**config.mk**
```make
export PLATFORM = ihp-sg13g2
export DESIGN_NAME = dmem_arbiter
export DESIGN_NICKNAME = d
export VERILOG_FILES = /design/src/rtl/dmem_arbiter.sv
export SDC_FILE = /design/constraint.sdc
export NUM_CORES = 1
export LEC_CHECK = 0
export BUFFER_PORTS_ARGS = -buffer_cell sg13g2_buf_4
export CAP_MARGIN = 40
export CORE_ASPECT_RATIO = 2
export CORE_MARGIN = 35
export CORE_UTILIZATION = 40
export CTS_BUF_LIST = sg13g2_buf_4
export DETAILED_ROUTE_END_ITERATION = 10
export GPL_TIMING_DRIVEN = 0
export PLACE_DENSITY = 0.76
export SYNTH_ARGS = -nofsm -noshare
export SYNTH_HDL_FRONTEND = slang
export SYNTH_SLANG_ARGS = --single-unit
```
**constraint.sdc**
```tcl
create_clock -name clk -period 2.15 [get_ports clk]
set_clock_uncertainty 0.05 [all_clocks]
set_input_delay 0.215 -clock clk [delete_from_list [all_inputs] [get_ports clk]]
set_output_delay 0.215 -clock clk [all_outputs]
set_load 0.01 [all_outputs]
```
**src/rtl/dmem_arbiter.sv**
```systemverilog
// Arbiter sharing the single-ported data memory between the load unit and the store buffer.
// Checks alignment/range at accept, holds memory controls for the full latency, and aborts on timeout.
module dmem_arbiter #(
    parameter int unsigned MEM_SIZE_BYTES = 8192,
    parameter int unsigned TAG_WIDTH      = 4,
    parameter int unsigned STARVE_LIMIT   = 4,
    parameter int unsigned TIMEOUT_CYCLES = 64
) (
    input  logic                 clk,
    input  logic                 reset_n,
    input  logic                 ld_req_valid,
    output logic                 ld_req_ready,
    input  logic [31:0]          ld_req_addr,
    input  logic                 ld_req_byte,
    input  logic                 ld_req_signed,
    input  logic [TAG_WIDTH-1:0] ld_req_tag,
    output logic                 ld_resp_valid,
    output logic [31:0]          ld_resp_data,
    output logic [TAG_WIDTH-1:0] ld_resp_tag,
    output logic                 ld_resp_err,
    input  logic                 st_req_valid,
    output logic                 st_req_ready,
    input  logic [31:0]          st_req_addr,
    input  logic [31:0]          st_req_data,
    input  logic                 st_req_byte,
    output logic                 st_resp_valid,
    output logic                 st_resp_err,
    output logic                 mem_read_enable,
    output logic                 mem_write_enable,
    output logic [31:0]          mem_read_address,
    output logic [31:0]          mem_write_address,
    output logic [31:0]          mem_write_value,
    output logic                 mem_load_byte,
    output logic                 mem_store_byte,
    input  logic [31:0]          mem_read_value,
    input  logic                 mem_read_valid,
    input  logic                 mem_write_valid,
    output logic                 timeout_err
);

    localparam int unsigned SC_W = $clog2(STARVE_LIMIT + 1);
    localparam int unsigned TO_W = $clog2(TIMEOUT_CYCLES + 1);
    localparam logic [32:0]     MEM_LIMIT  = 33'(MEM_SIZE_BYTES);
    localparam logic [SC_W-1:0] STARVE_MAX = SC_W'(STARVE_LIMIT);
    localparam logic [TO_W-1:0] TO_LAST    = TO_W'(TIMEOUT_CYCLES - 1);

    typedef enum logic [1:0] {
        IDLE    = 2'd0,
        LD_WAIT = 2'd1,
        ST_WAIT = 2'd2
    } state_t;

    state_t                 state_r;
    state_t                 state_s;
    logic [SC_W-1:0]        starve_cnt_r;
    logic [TO_W-1:0]        timeout_cnt_r;
    logic                   ld_signed_r;
    logic [TAG_WIDTH-1:0]   ld_tag_r;
    logic                   ld_grant_s;
    logic                   st_grant_s;
    logic                   ld_err_s;
    logic                   st_err_s;
    logic                   in_wait_s;
    logic                   wait_done_s;
    logic                   timeout_hit_s;

    // Address is widened to 33 bits so addr+3 cannot wrap past the range limit.
    function automatic logic access_err(input logic [31:0] addr, input logic is_byte);
        logic [32:0] addr_w;
        addr_w = {1'b0, addr};
        if (addr_w >= MEM_LIMIT) begin
            access_err = 1'b1;
        end else if (!is_byte && ((addr[1:0] != 2'b00) || ((addr_w + 33'd3) >= MEM_LIMIT))) begin
            access_err = 1'b1;
        end else begin
            access_err = 1'b0;
        end
    endfunction

    function automatic logic [31:0] fmt_load(input logic [31:0] d, input logic is_byte,
                                             input logic sgn);
        if (!is_byte) begin
            fmt_load = d;
        end else if (sgn) begin
            fmt_load = {{24{d[7]}}, d[7:0]};
        end else begin
            fmt_load = {24'd0, d[7:0]};
        end
    endfunction

    assign ld_err_s = access_err(ld_req_addr, ld_req_byte);
    assign st_err_s = access_err(st_req_addr, st_req_byte);

    assign in_wait_s     = (state_r == LD_WAIT) || (state_r == ST_WAIT);
    assign wait_done_s   = ((state_r == LD_WAIT) && mem_read_valid) ||
                           ((state_r == ST_WAIT) && mem_write_valid);
    assign timeout_hit_s = in_wait_s && !wait_done_s && (timeout_cnt_r == TO_LAST);

    // Enables drop the same cycle the memory answers so its latency counter is not re-armed.
    assign mem_read_enable  = (state_r == LD_WAIT) && !mem_read_valid;
    assign mem_write_enable = (state_r == ST_WAIT) && !mem_write_valid;

    assign ld_req_ready = ld_grant_s;
    assign st_req_ready = st_grant_s;

    // Grant selection: loads win unless the pending store has been starved long enough.
    always_comb begin
        ld_grant_s = 1'b0;
        st_grant_s = 1'b0;
        if ((state_r == IDLE) && reset_n) begin
            if (ld_req_valid && !(st_req_valid && (starve_cnt_r == STARVE_MAX))) begin
                ld_grant_s = 1'b1;
            end else if (st_req_valid) begin
                st_grant_s = 1'b1;
            end else begin
                ld_grant_s = 1'b0;
                st_grant_s = 1'b0;
            end
        end else begin
            ld_grant_s = 1'b0;
            st_grant_s = 1'b0;
        end
    end

    // Next-state logic; errored requests are answered without leaving IDLE.
    always_comb begin
        state_s = state_r;
        case (state_r)
            IDLE: begin
                if (ld_grant_s && !ld_err_s) begin
                    state_s = LD_WAIT;
                end else if (st_grant_s && !st_err_s) begin
                    state_s = ST_WAIT;
                end else begin
                    state_s = IDLE;
                end
            end
            LD_WAIT: begin
                if (mem_read_valid || timeout_hit_s) begin
                    state_s = IDLE;
                end else begin
                    state_s = LD_WAIT;
                end
            end
            ST_WAIT: begin
                if (mem_write_valid || timeout_hit_s) begin
                    state_s = IDLE;
                end else begin
                    state_s = ST_WAIT;
                end
            end
            default: state_s = IDLE;
        endcase
    end

    // State register, starvation and timeout counters.
    always_ff @(posedge clk or negedge reset_n) begin
        if (!reset_n) begin
            state_r       <= IDLE;
            starve_cnt_r  <= '0;
            timeout_cnt_r <= '0;
            timeout_err   <= 1'b0;
        end else begin
            state_r <= state_s;
            if (!st_req_valid || st_grant_s) begin
                starve_cnt_r <= '0;
            end else if (ld_grant_s) begin
                starve_cnt_r <= starve_cnt_r + SC_W'(1);
            end else begin
                starve_cnt_r <= starve_cnt_r;
            end
            if (in_wait_s && !wait_done_s && !timeout_hit_s) begin
                timeout_cnt_r <= timeout_cnt_r + TO_W'(1);
            end else begin
                timeout_cnt_r <= '0;
            end
            if (timeout_hit_s) begin
                timeout_err <= 1'b1;
            end else begin
                timeout_err <= timeout_err;
            end
        end
    end

    // Memory-side request registers, loaded only on an error-free grant.
    always_ff @(posedge clk or negedge reset_n) begin
        if (!reset_n) begin
            mem_read_address  <= 32'd0;
            mem_load_byte     <= 1'b0;
            ld_signed_r       <= 1'b0;
            ld_tag_r          <= '0;
            mem_write_address <= 32'd0;
            mem_write_value   <= 32'd0;
            mem_store_byte    <= 1'b0;
        end else begin
            if (ld_grant_s && !ld_err_s) begin
                mem_read_address <= ld_req_addr;
                mem_load_byte    <= ld_req_byte;
                ld_signed_r      <= ld_req_signed;
                ld_tag_r         <= ld_req_tag;
            end else begin
                mem_read_address <= mem_read_address;
            end
            if (st_grant_s && !st_err_s) begin
                mem_write_address <= st_req_addr;
                mem_write_value   <= st_req_data;
                mem_store_byte    <= st_req_byte;
            end else begin
                mem_write_address <= mem_write_address;
            end
        end
    end

    // Response pulses; data, tag and err are only meaningful while the pulse is high.
    always_ff @(posedge clk or negedge reset_n) begin
        if (!reset_n) begin
            ld_resp_valid <= 1'b0;
            ld_resp_data  <= 32'd0;
            ld_resp_tag   <= '0;
            ld_resp_err   <= 1'b0;
            st_resp_valid <= 1'b0;
            st_resp_err   <= 1'b0;
        end else begin
            ld_resp_valid <= 1'b0;
            ld_resp_data  <= 32'd0;
            ld_resp_tag   <= '0;
            ld_resp_err   <= 1'b0;
            st_resp_valid <= 1'b0;
            st_resp_err   <= 1'b0;
            case (state_r)
                IDLE: begin
                    if (ld_grant_s && ld_err_s) begin
                        ld_resp_valid <= 1'b1;
                        ld_resp_err   <= 1'b1;
                        ld_resp_tag   <= ld_req_tag;
                    end else if (st_grant_s && st_err_s) begin
                        st_resp_valid <= 1'b1;
                        st_resp_err   <= 1'b1;
                    end else begin
                        ld_resp_valid <= 1'b0;
                    end
                end
                LD_WAIT: begin
                    if (mem_read_valid) begin
                        ld_resp_valid <= 1'b1;
                        ld_resp_data  <= fmt_load(mem_read_value, mem_load_byte, ld_signed_r);
                        ld_resp_tag   <= ld_tag_r;
                    end else if (timeout_hit_s) begin
                        ld_resp_valid <= 1'b1;
                        ld_resp_err   <= 1'b1;
                        ld_resp_tag   <= ld_tag_r;
                    end else begin
                        ld_resp_valid <= 1'b0;
                    end
                end
                ST_WAIT: begin
                    if (mem_write_valid) begin
                        st_resp_valid <= 1'b1;
                    end else if (timeout_hit_s) begin
                        st_resp_valid <= 1'b1;
                        st_resp_err   <= 1'b1;
                    end else begin
                        st_resp_valid <= 1'b0;
                    end
                end
                default: ld_resp_valid <= 1'b0;
            endcase
        end
    end

endmodule
```
### After elaboration in Yosys (flattened, before gate mapping)

Cells that the tools add are included.

* add/subtract/negate cells: 4
* order comparisons: 4
* equal/unequal tests: 4
* mux-type cells: 37
* reductions and logical operators: 37

Operator list (count)
* 2-to-1 mux 32 bit: 4
* adder 32 x 2 -> 33 bit (second input constant): 2
* greater-or-equal comparator 33 x 14 -> 1 bit (second input constant): 2
* greater-or-equal comparator 32 x 14 -> 1 bit (second input constant): 2
* 2-to-1 mux 1 bit: 18
* logical AND 1 bit: 16
* 2-to-1 mux 4 bit: 3
* logical NOT 1 bit: 10
* case mux 1 bit (2 select lines): 4
* case mux 4 bit (2 select lines): 1
* adder 7 x 1 -> 7 bit (second input constant): 1
* == test 7 x 6 -> 1 bit (second input constant): 1
* logical OR 1 bit: 7
* 2-to-1 mux 7 bit: 1
* 2-to-1 mux 2 bit: 3
* 2-to-1 mux 3 bit: 2
* case mux 2 bit (3 select lines): 1
* nonzero test 2 bit: 3
* adder 3 x 1 -> 3 bit (second input constant): 1
* == test 3 bit (second input constant): 1
* == test 2 x 1 -> 1 bit (second input constant): 1
* == test 2 bit (second input constant): 1
* logical NOT 2 bit: 1

* bits in registers: 156
* input port bits: 141

### Logic depth before layout (Yosys ltp)

Gate-level depths: netlist of run 1.

* depth after elaboration: 11
* depth in mapped cells: 8

### Worst setup path after synthesis of run 1

No wires, ideal clock.

* kind: input-to-reg
* start: input ld_req_addr[15]
* end: register mem_read_address[10]
* library setup time: 0.131 ns
* arrival: 1.124 ns
* required time: 1.969 ns
* path slack: 0.845 ns
* cell stages on the path: 7
* path through: or4_1 -> nor4_2 -> and4_2 -> buf_8 -> buf_16 -> nand2b_1 -> nand4_1

* word-level cells in the longest chain between the ends: 8
* elaborated cells on any way between the ends: 9

RTL lines
* from (decl): RTL line 13 `input logic [31:0] ld_req_addr,`
* adder 32 x 2 -> 33 bit: RTL line 73 `end else if (!is_byte && ((addr[1:0] != 2'b00) || ((addr_w + 33'd3) >= MEM_LIMIT))) begin`
* greater-or-equal comparator 33 x 14 -> 1 bit: RTL line 73
* logical OR 1 bit: RTL line 73
* logical AND 1 bit: RTL line 73
* 2-to-1 mux 1 bit: RTL line 73
* 2-to-1 mux 1 bit (*): RTL line 71 `if (addr_w >= MEM_LIMIT) begin`
* logical NOT 1 bit (*): RTL line 196 `if (ld_grant_s && !ld_err_s) begin`
* logical AND 1 bit (*): RTL line 196
* to (signal assigned): RTL line 197 `mem_read_address <= ld_req_addr;`
* to (signal assigned): RTL line 202 `mem_read_address <= mem_read_address;`
* to (decl): RTL line 30 `output logic [31:0] mem_read_address,`

Mark *: on every way between the ends. The rest lies on a longest branch, timed or not.
A chain may end at the register's enable or synchronous reset.

### Final worst setup path of run 1

* start: input reset_n
* end: register mem_read_address[8]

* word-level cells in the longest chain between the ends: 3

RTL lines
* from (decl): RTL line 10 `input logic reset_n,`
* logical AND 1 bit: RTL line 110 `if ((state_r == IDLE) && reset_n) begin`
* 2-to-1 mux 1 bit: RTL line 110
* logical AND 1 bit: RTL line 196

No other way between the ends.

==> results of run 1 <==
-- kinds of logic (layout without fill, tap and decap cells) --
logic type	count (synthesis)	count (layout)	share of synthesized area [%]
simple gates	238	238	18.2
flops	156	156	61.8
mux	47	47	6.90
xor+xnor	5	5	0.587
compound gates	83	83	6.91
buf+inv	76	573	5.61
-- layout by cell type (no fill, tap or decap), drive strengths merged, types with 33 or more instances in the layout --
cell type	synthesis	layout
nand4	43	43
buf	44	439
nand3	35	35
nand2b	48	48
dlygate4sd3	0	98
dfrbpq	156	156
mux2	47	47
and2	33	33
inv	32	36
a21oi	50	50
-- timing repair --
item / CTS / global route
endpoints found under the setup margin: 16 / 24
gates resized for setup: 1 / 1
endpoints found under the hold margin: 97 / 4
hold buffers: 94 / 4
-- metrics by stage --
stage | hold WS [ns] | power [uW]
after floorplan | 0.220 | 3930
after global placement | 0.207 | 4140
after detailed placement | 0.209 | 4160
after CTS | 0.00207 | 5820
after global routing | 0.00506 | 6000
final | 0.0317 | 5820
-- cells in the mapped netlist (2+ instances only) --
cell      instances
dfrbpq_1        156
a21oi_1          50
nand2b_1         48
mux2_1           47
nand4_1          43
nand3_1          35
and2_1           33
nand2_1          32
inv_1            30
a21o_1           26
nor2_1           18
buf_2            17
buf_1            16
nor4_1            7
buf_8             6
o21ai_1           5
buf_4             4
or4_1             4
nand3b_1          3
nor3_1            3
or2_1             3
xor2_1            3
inv_2             2
nor2b_1           2
nor4_2            2
xnor2_1           2
-- layout make-up --
type	instances	share of cell area [%]
buffer	44	2.68
sequential	156	39.7
timing repair buffer	444	32.0
clock inverter	4	0.113
multi-input combinational	373	20.9
inverter	32	0.923
clock buffer	49	3.69
-- per-layer routing --
metal / track usage [%] / part of all wire, % / routed length (um) / vias up
Metal4: 0.146 / 3.1 / 1250 / 0
Metal2: 22.2 / 53 / 21600 / 3142
Metal3: 12.8 / 44 / 17700 / 192
Metal1: - / - / - / 3225
Metal5: 0 / 0 / 0 / -
-- worst min path at each step --
stage | endpoint | slack (ns) | start | depth (start not counted)
final | ld_tag_r[0] | 0.03 | ld_req_tag[0] | 3
after global routing | ld_tag_r[0] | 0.005 | ld_req_tag[0] | 3
after CTS | st_resp_valid | 0.002 | mem_write_valid | 3
after detailed placement | mem_read_address[23] | 0.21 | mem_read_address[23] | 2
after global placement | mem_read_address[24] | 0.21 | mem_read_address[24] | 2
after floorplan | mem_read_address[13] | 0.22 | mem_read_address[13] | 2
-- power by group through the flow --
stage | Sequential (uW) | Combinational (uW) | Clock (uW)
2_1_floorplan | 3880 | 48.7 | 0
3_3_place_gp | 3880 | 262 | 0
3_5_place_dp | 3870 | 283 | 0
4_1_cts | 3830 | 399 | 1600
5_1_grt | 3820 | 434 | 1740
6_report | 3830 | 408 | 1590
-- flip-flops by register name, indices dropped and copies added (netlist names), 2 cells and up --
name / flops
ld_resp_data: 32
mem_read_address: 32
mem_write_address: 32
mem_write_value: 32
timeout_cnt_r: 7
ld_resp_tag: 4
ld_tag_r: 4
starve_cnt_r: 3
state_r: 2
-- worst register-to-register path, delay by kind of cell (launching register included) --
kind | cells | stage delay [ns]
buffers and inverters | 4 | 0.57
DFF | 1 | 0.22
and+or+nand+nor | 4 | 0.85
==> impl_metrics.yaml, run 1 <==
synth:
  yosysTopAreaCell: "dfrbpq_1"
  yosysUniqueCellTypes: 34
  yosysWarnings: 1
  synthesis.area_sq_um: 12400
  synth_seq_cells: 156
  synth_cells: 605
  synthTopCellsByArea: "dfrbpq_1, mux2_1, nand4_1, a21oi_1, nand2b_1"
  syn-num-nets: 746
  yosysTopAreaCellShare_pct: 61.8
  ys_seq_area_share_pct: 61.8
  syn_area_per_cell_sq_um: 20.4
  yosys_most_used_dff: "dfrbpq_1"
worst_setup_path:
  reg2reg_depth: 8
  crit_fanout: 8
  r2r_end: "mem_read_address[8]"
  crit_family: "buffers and inverters"
  cpMaxStageDelayCell: "nor4_2"
  cp-startpoint: "reset_n"
  critPathCaptureType: "flip-flop"
  path_class: "input pin to flip-flop"
  cp_data_arrival_time_ns: 2.25
  r2r_start: "state_r[0]"
  crit_cells: 13
  endpoint: "mem_read_address[8]"
  worstPathCellList: "buf_4 -> buf_1 -> buf_1 -> buf_2 -> inv_2 -> nor4_2 -> and4_2 -> buf_8 -> buf_2 -> buf_16 -> buf_1 -> nand2b_1 -> nand4_1"
  crit_top_cell: "buf_1"
  reg2reg_slack_ns: 0.34
  critPathBufInv: 9
  start_kind: "input pin"
  required_ns: 2.36
  max_stage_delay_ns: 0.31
sta:
  timing.fmax_ghz: 0.489
  final_hold_viol_count: 0
  layout_setup_ws_ns: 0.106
  worstMarginPinSlew_ns: 0.324
  setup_tns_ns: 0
  slew_headroom_pct: 87.1
  slew_violations: 0
  rsz0062_at_grt: "false"
  setup_viol: 0
  drv_fanout: 1
  fin_crit_ns: 2.04
  layout_worst_path_cycle_share_pct: 95.1
power_and_ir_drop:
  vdd_ir_drop_max_uv: 5650
  p_clk_share_pct: 27.3
  comb_power_share_pct: 7.0
  switching_share_pct: 15.5
  leakage_uw: 0.896
  power-per-cell-area_nw_per_um2: 302
  switchingPower_uw: 902
  p_int_uw: 4920
  seqPwrFrac_pct: 65.7
layout:
  antennaDiodeCount: 0
  drive_gt1_share_pct: 33.5
  multi_input_area_sq_um: 4020
  fillerInstances: 1399
  final_area_sq_um: 19300
  seq_area_sq_um: 7640
  nNetsFinal: 1241
  instances_no_fill: 1102
  syn_to_final_growth_pct: 55.8
  fin_util_pct: 63.3
cts:
  cts_inserted_buffers: 49
  cts_max_level: 5
  clk_pin_slew_ns: 0.05
  cts.path.max_buffers: 3
  postCtsSetupRepairBufs: 0
  cts_tree: "built"
  numClockSinks: 156
  clock_latency_ns: 0.39
  cts_root_buffer: "buf_4"
global_route:
  grt_pass1_vias: 6706
  grt_max_degree: 17
  grt-ovfl-total: 0
  grt_pass1_wl_mm: 56.7
  antenna_found_initial: 0
  grtUsageTotal_pct: 8.57
place:
  port_buffers: 283
  dp_hpwl_mm: 31.2
  routabilityCongestion: 0.581
  postPlaceCellArea_sq_um: 16900
  pre_cts_ws_ns: -0.521
  dpl.cell_count: 951
routing:
  ant_nets: 0
  via_per_inst: 5.95
  dr.first_iter.drc_count: 440
  drc: 0
  wirelength_mm: 40.5
  dr.pass1.iters: 5
  drt-wirelength-per-cell_um: 36.7
  vias: 6559
run:
  maxCapViolCount: 0
status:
  failed_checks: "max-fanout violations"
  status: "finished with violations"
floorplan:
  taps: 0
  io-pin-count: 284
  dieArea_sq_um: 61900
  placementRows: 65
  die_w_um: 194
  start_util_pct: 40.6
  die_y_um: 319
  design.core.area_sq_um: 30400
worst_hold_path:
  min_path_type: "input pin to flip-flop"
Power figures use the tool's default switching activity.
==> inputs of run 2 (changes only) <==
--- a/config.mk
+++ b/config.mk
@@ -19 +19,2 @@
 export SYNTH_SLANG_ARGS = --single-unit
+export TNS_END_PERCENT = 5
==> constraint.sdc (replaced) <==
create_clock -name clk -period 2.65 [get_ports clk]
set_clock_uncertainty 0.05 [all_clocks]
set_input_delay 0 -clock clk [delete_from_list [all_inputs] [get_ports clk]]
set_output_delay 0 -clock clk [all_outputs]
set_load 0.01 [all_outputs]
==> impl_metrics.yaml, run 2 (synthesis results as in run 1) <==
floorplan:
  die_y_um: 319
  io-pin-count: 284
  dieArea_sq_um: 61900
  placementRows: 65
  die_w_um: 194
  start_util_pct: 40.6
  taps: 0
  design.core.area_sq_um: 30400
sta:
  slew_violations: 0
  fin_crit_ns: 2.35
  setup_viol: 0
  layout_worst_path_cycle_share_pct: 88.5
  rsz0062_at_grt: "false"
  slew_headroom_pct: 85.8
  drv_fanout: 1
  final_hold_viol_count: 0
  timing.fmax_ghz: 0.426
  setup_tns_ns: 0
  worstMarginPinSlew_ns: 0.356
layout:
  fin_util_pct: 64.6
  nNetsFinal: 1265
  syn_to_final_growth_pct: 59.0
  fillerInstances: 1366
  mostFrequentLayoutCells: "buf_4, dfrbpq_1, dlygate4sd3_1"
  antennaDiodeCount: 0
  drive_gt1_share_pct: 32.6
  final_common_cell: "buf_4"
place:
  routabilityCongestion: 0.581
  port_buffers: 283
  dp_hpwl_mm: 31.2
global_route:
  grt-ovfl-total: 0
  use_metal4_pct: 0.230
  grt_busiest_layer: "Metal2"
  grtUsageTotal_pct: 8.66
  globalRoutemetal3Util_pct: 12.7
  grt_util_metal2_pct: 22.5
  grt_pass1_vias: 6763
  antenna_found_initial: 0
  grt_pass1_wl_mm: 57.5
  grt_max_degree: 17
worst_setup_path:
  crit_top_cell: "dlygate4sd3_1"
  max_stage_delay_ns: 0.40
  crit_fanout: 8
  cpMaxStageDelayCell: "dlygate4sd3_1"
  critPathCaptureType: "flip-flop"
  worstPathCellList: "dlygate4sd3_1 -> buf_4 -> nor4_1 -> dlygate4sd3_1 -> nand2_1 -> dlygate4sd3_1 -> nor3_1 -> nand2b_1 -> buf_2 -> buf_8 -> buf_1 -> buf_4 -> buf_1 -> mux2_1"
  required_ns: 2.87
  cp_data_arrival_time_ns: 2.56
  start_kind: "input pin"
  path_class: "input pin to flip-flop"
cts:
  cts_inserted_buffers: 49
  clock_latency_ns: 0.39
  clk_pin_slew_ns: 0.04
  cts_tree: "built"
  cts_root_buffer: "buf_4"
  hold_buffers: 122
  cts_max_level: 5
  post_cts_resized: 0
  cts.path.max_buffers: 3
  numClockSinks: 156
  postCtsSetupRepairBufs: 0
routing:
  via_per_inst: 5.90
  drc: 0
  wl_metal2_mm: 21.7
  drt-wirelength-per-cell_um: 36.2
  ant_nets: 0
  wirelength_mm: 40.8
  wl_metal3_mm: 17.6
  dr.pass1.iters: 5
  dr.first_iter.drc_count: 437
  wl_metal4_mm: 1.49
  vias: 6643
status:
  failed_checks: "max-fanout violations"
  status: "finished with violations"
power_and_ir_drop:
  seqPwrFrac_pct: 65.6
  comb_power_share_pct: 7.2
  switching_share_pct: 15.5
  p_clk_share_pct: 27.2
  switchingPower_uw: 733
  leakage_uw: 0.881
  power-per-cell-area_nw_per_um2: 241
  vdd_ir_drop_max_uv: 4180
  p_int_uw: 4000
worst_hold_path:
  min_path_type: "input pin to async pin"
run:
  maxCapViolCount: 0
[run 2: changes by cell type in the layout (fill, tap and decap cells not counted), sizes merged]
cell	change
dlygate4sd3	+24
[run 2: cell type report]
type,instances,area (sq um),area share (%)
Clock buffer,49,711,3.62
Inverter,32,178,0.905
Timing Repair Buffer,468,6560,33.4
Clock inverter,4,21.8,0.111
Multi-Input combinational cell,373,4020,20.5
Buffer,44,515,2.62
Sequential cell,156,7640,38.9
[run 2: critical path, delay by kind of cell]
family / cells / cell delay, ns
buf+inv: 9 / 1.96
simple gates: 4 / 0.41
mux: 1 / 0.19
[run 2: power groups by stage]
stage | sequential, uW | clock, uW | combinational (uW)
floorplan | 3150 | 0 | 39.5
global placement | 3150 | 0 | 213
detailed placement | 3140 | 0 | 230
CTS | 3110 | 1290 | 338
global route | 3100 | 1410 | 364
finish | 3110 | 1290 | 342
[run 2: per-stage QoR]
step                setup WS, ns  area, sq um  std cells  total power, uW  hold slack (ns)
finish                     0.305        19700       1126             4740           0.0369
global route               0.217        19700       1126             4880           0.0147
CTS                        0.371        19700       1126             4740           0.0228
detailed placement         0.194        16900        951             3370            0.106
global placement           0.449        16500        888             3360            0.108
floorplan                   1.46        12400        605             3190          0.00713
[run 2: path summary, 6_finish.rpt]
kind | from | to | slack (ns) | cells after the start
setup / recovery | st_req_addr[23] | mem_write_value[29] | 0.30 | 14
hold / removal | reset_n | mem_write_value[4] | 0.04 | 3
setup reg to reg | state_r[0] | mem_read_address[11] | 0.70 | 8
hold reg to reg | mem_read_address[28] | mem_read_address[28] | 0.22 | 2
max in group asynchronous | reset_n | mem_write_address[19] | 1.87 | 5
min in group clk | ld_req_addr[24] | ld_tag_r[3] | 0.05 | 6
[run 2: per-layer routing]
layer / up-vias / part of all wire (%)
Metal3: 215 / 43
Metal1: 3279 / -
Metal5: - / 0.0098
Metal4: 2 / 3.7
Metal2: 3147 / 53
==> inputs of run 3 (changes only) <==
Settings changed: CORE_UTILIZATION 40 to 25, PLACE_DENSITY 0.76 to 0.54, SKIP_CTS_REPAIR_TIMING set to 1.
==> impl_metrics.yaml, run 3 (synthesis results as in run 1) <==
global_route:
  grt-ovfl-total: 0
  grt_pass1_wl_mm: 55.9
  antenna_found_initial: 0
  grt_pass1_vias: 6302
  grtUsageTotal_pct: 6.11
  grt_max_degree: 17
sta:
  setup_viol: 0
  timing.fmax_ghz: 0.414
  layout_worst_path_cycle_share_pct: 91.1
  setup_tns_ns: 0
  slew_headroom_pct: 81.5
  fin_crit_ns: 2.41
  slew_violations: 0
  worstMarginPinSlew_ns: 0.463
  rsz0062_at_grt: "false"
  holdWs_ns: 0.0859
  final_hold_viol_count: 0
  drv_fanout: 1
run:
  maxCapViolCount: 0
power_and_ir_drop:
  leakage_uw: 1.98
  power-per-cell-area_nw_per_um2: 239
  vdd_ir_drop_max_uv: 3160
  finalPower_uw: 4740
routing:
  drc: 0
  vias: 6507
  wirelength_mm: 42.8
  ant_nets: 0
  via_per_inst: 5.74
  dr.first_iter.drc_count: 281
  drt-wirelength-per-cell_um: 37.8
  dr.pass1.iters: 4
cts:
  cts_max_level: 5
  clk_pin_slew_ns: 0.04
  clock_latency_ns: 0.41
  numClockSinks: 156
  cts.path.max_buffers: 3
  cts_tree: "built"
  cts_inserted_buffers: 49
  cts_root_buffer: "buf_4"
floorplan:
  placementRows: 82
  start_util_pct: 25.4
  die_w_um: 227
  io-pin-count: 284
  die_y_um: 384
  dieArea_sq_um: 87400
  taps: 0
  design.core.area_sq_um: 48700
worst_setup_path:
  start_kind: "input pin"
  cp_data_arrival_time_ns: 2.65
  crit_fanout: 8
  reg2reg_depth: 8
  path_class: "input pin to flip-flop"
  critPathCaptureType: "flip-flop"
  required_ns: 2.89
layout:
  fillerInstances: 2902
  nNetsFinal: 1273
  final_area_sq_um: 19800
  antennaDiodeCount: 0
  final_common_cell: "buf_4"
  mostFrequentLayoutCells: "buf_4, dfrbpq_1, dlygate4sd3_1"
  fin_util_pct: 40.7
  drive_gt1_share_pct: 32.4
  syn_to_final_growth_pct: 60.2
status:
  status: "finished with violations"
  failed_checks: "max-fanout violations"
worst_hold_path:
  min_path_type: "input pin to async pin"
place:
  dp_hpwl_mm: 34.1
  postPlaceCellArea_sq_um: 16900
  routabilityCongestion: 0.595
  port_buffers: 283
==> run 3: cell types whose count changed in the layout (fill, tap and decap cells not counted), sizes merged <==
cell	before	now
dlygate4sd3	122	132
buf	439	437
==> run 3: routing by layer <==
layer / routed length [um] / GRT usage, %
Metal3: 20900 / 10.7
Metal2: 20800 / 13.9
Metal4: 1170 / 0.00974
Metal5: 0 / 0
==> run 3: final cells by class <==
| type | instances | area, sq um | area share, % |
|---|---|---|---|
| flip-flops and latches | 156 | 7640 | 38.6 |
| repair buffers | 476 | 6710 | 33.9 |
| multi-input cells | 373 | 4020 | 20.3 |
| clock buffers | 49 | 711 | 3.59 |
| plain buffers | 44 | 515 | 2.60 |
| inverters | 32 | 178 | 0.898 |
| clock inverters | 4 | 21.8 | 0.110 |
==> run 3: worst paths after layout <==
check	end	slack, ns	from
max	mem_write_address[2]	0.24	st_req_addr[25]
max in group asynchronous	ld_resp_data[9]	1.27	reset_n
max reg2reg	mem_read_address[0]	0.50	state_r[0]
min	mem_read_address[13]	0.09	reset_n
min in group clk	ld_resp_err	0.09	ld_req_addr[27]
min reg2reg	mem_read_address[14]	0.22	mem_read_address[14]
==> run 3: per-stage QoR <==
step                instances  setup WS [ns]
floorplan                 605           1.46
global placement          888          0.157
detailed placement        949         -0.148
CTS                      1002          0.300
global route             1134          0.152
finish                   1134          0.236
==> run 3: worst max-delay path, stage by stage <==
cell           delay [ns]
dlygate4sd3_1        0.37
buf_4                0.08
nor4_1               0.10
dlygate4sd3_1        0.41
nand3_1              0.07
dlygate4sd3_1        0.40
nor3_1               0.18
nand2b_1             0.09
buf_2                0.11
buf_8                0.08
buf_1                0.18
buf_4                0.14
buf_1                0.24
mux2_1               0.20
==> run 3: power by group <==
part           internal [uW]  switching (uW)
Sequential              3100            2.08
Combinational            222             122
Clock                    680             609
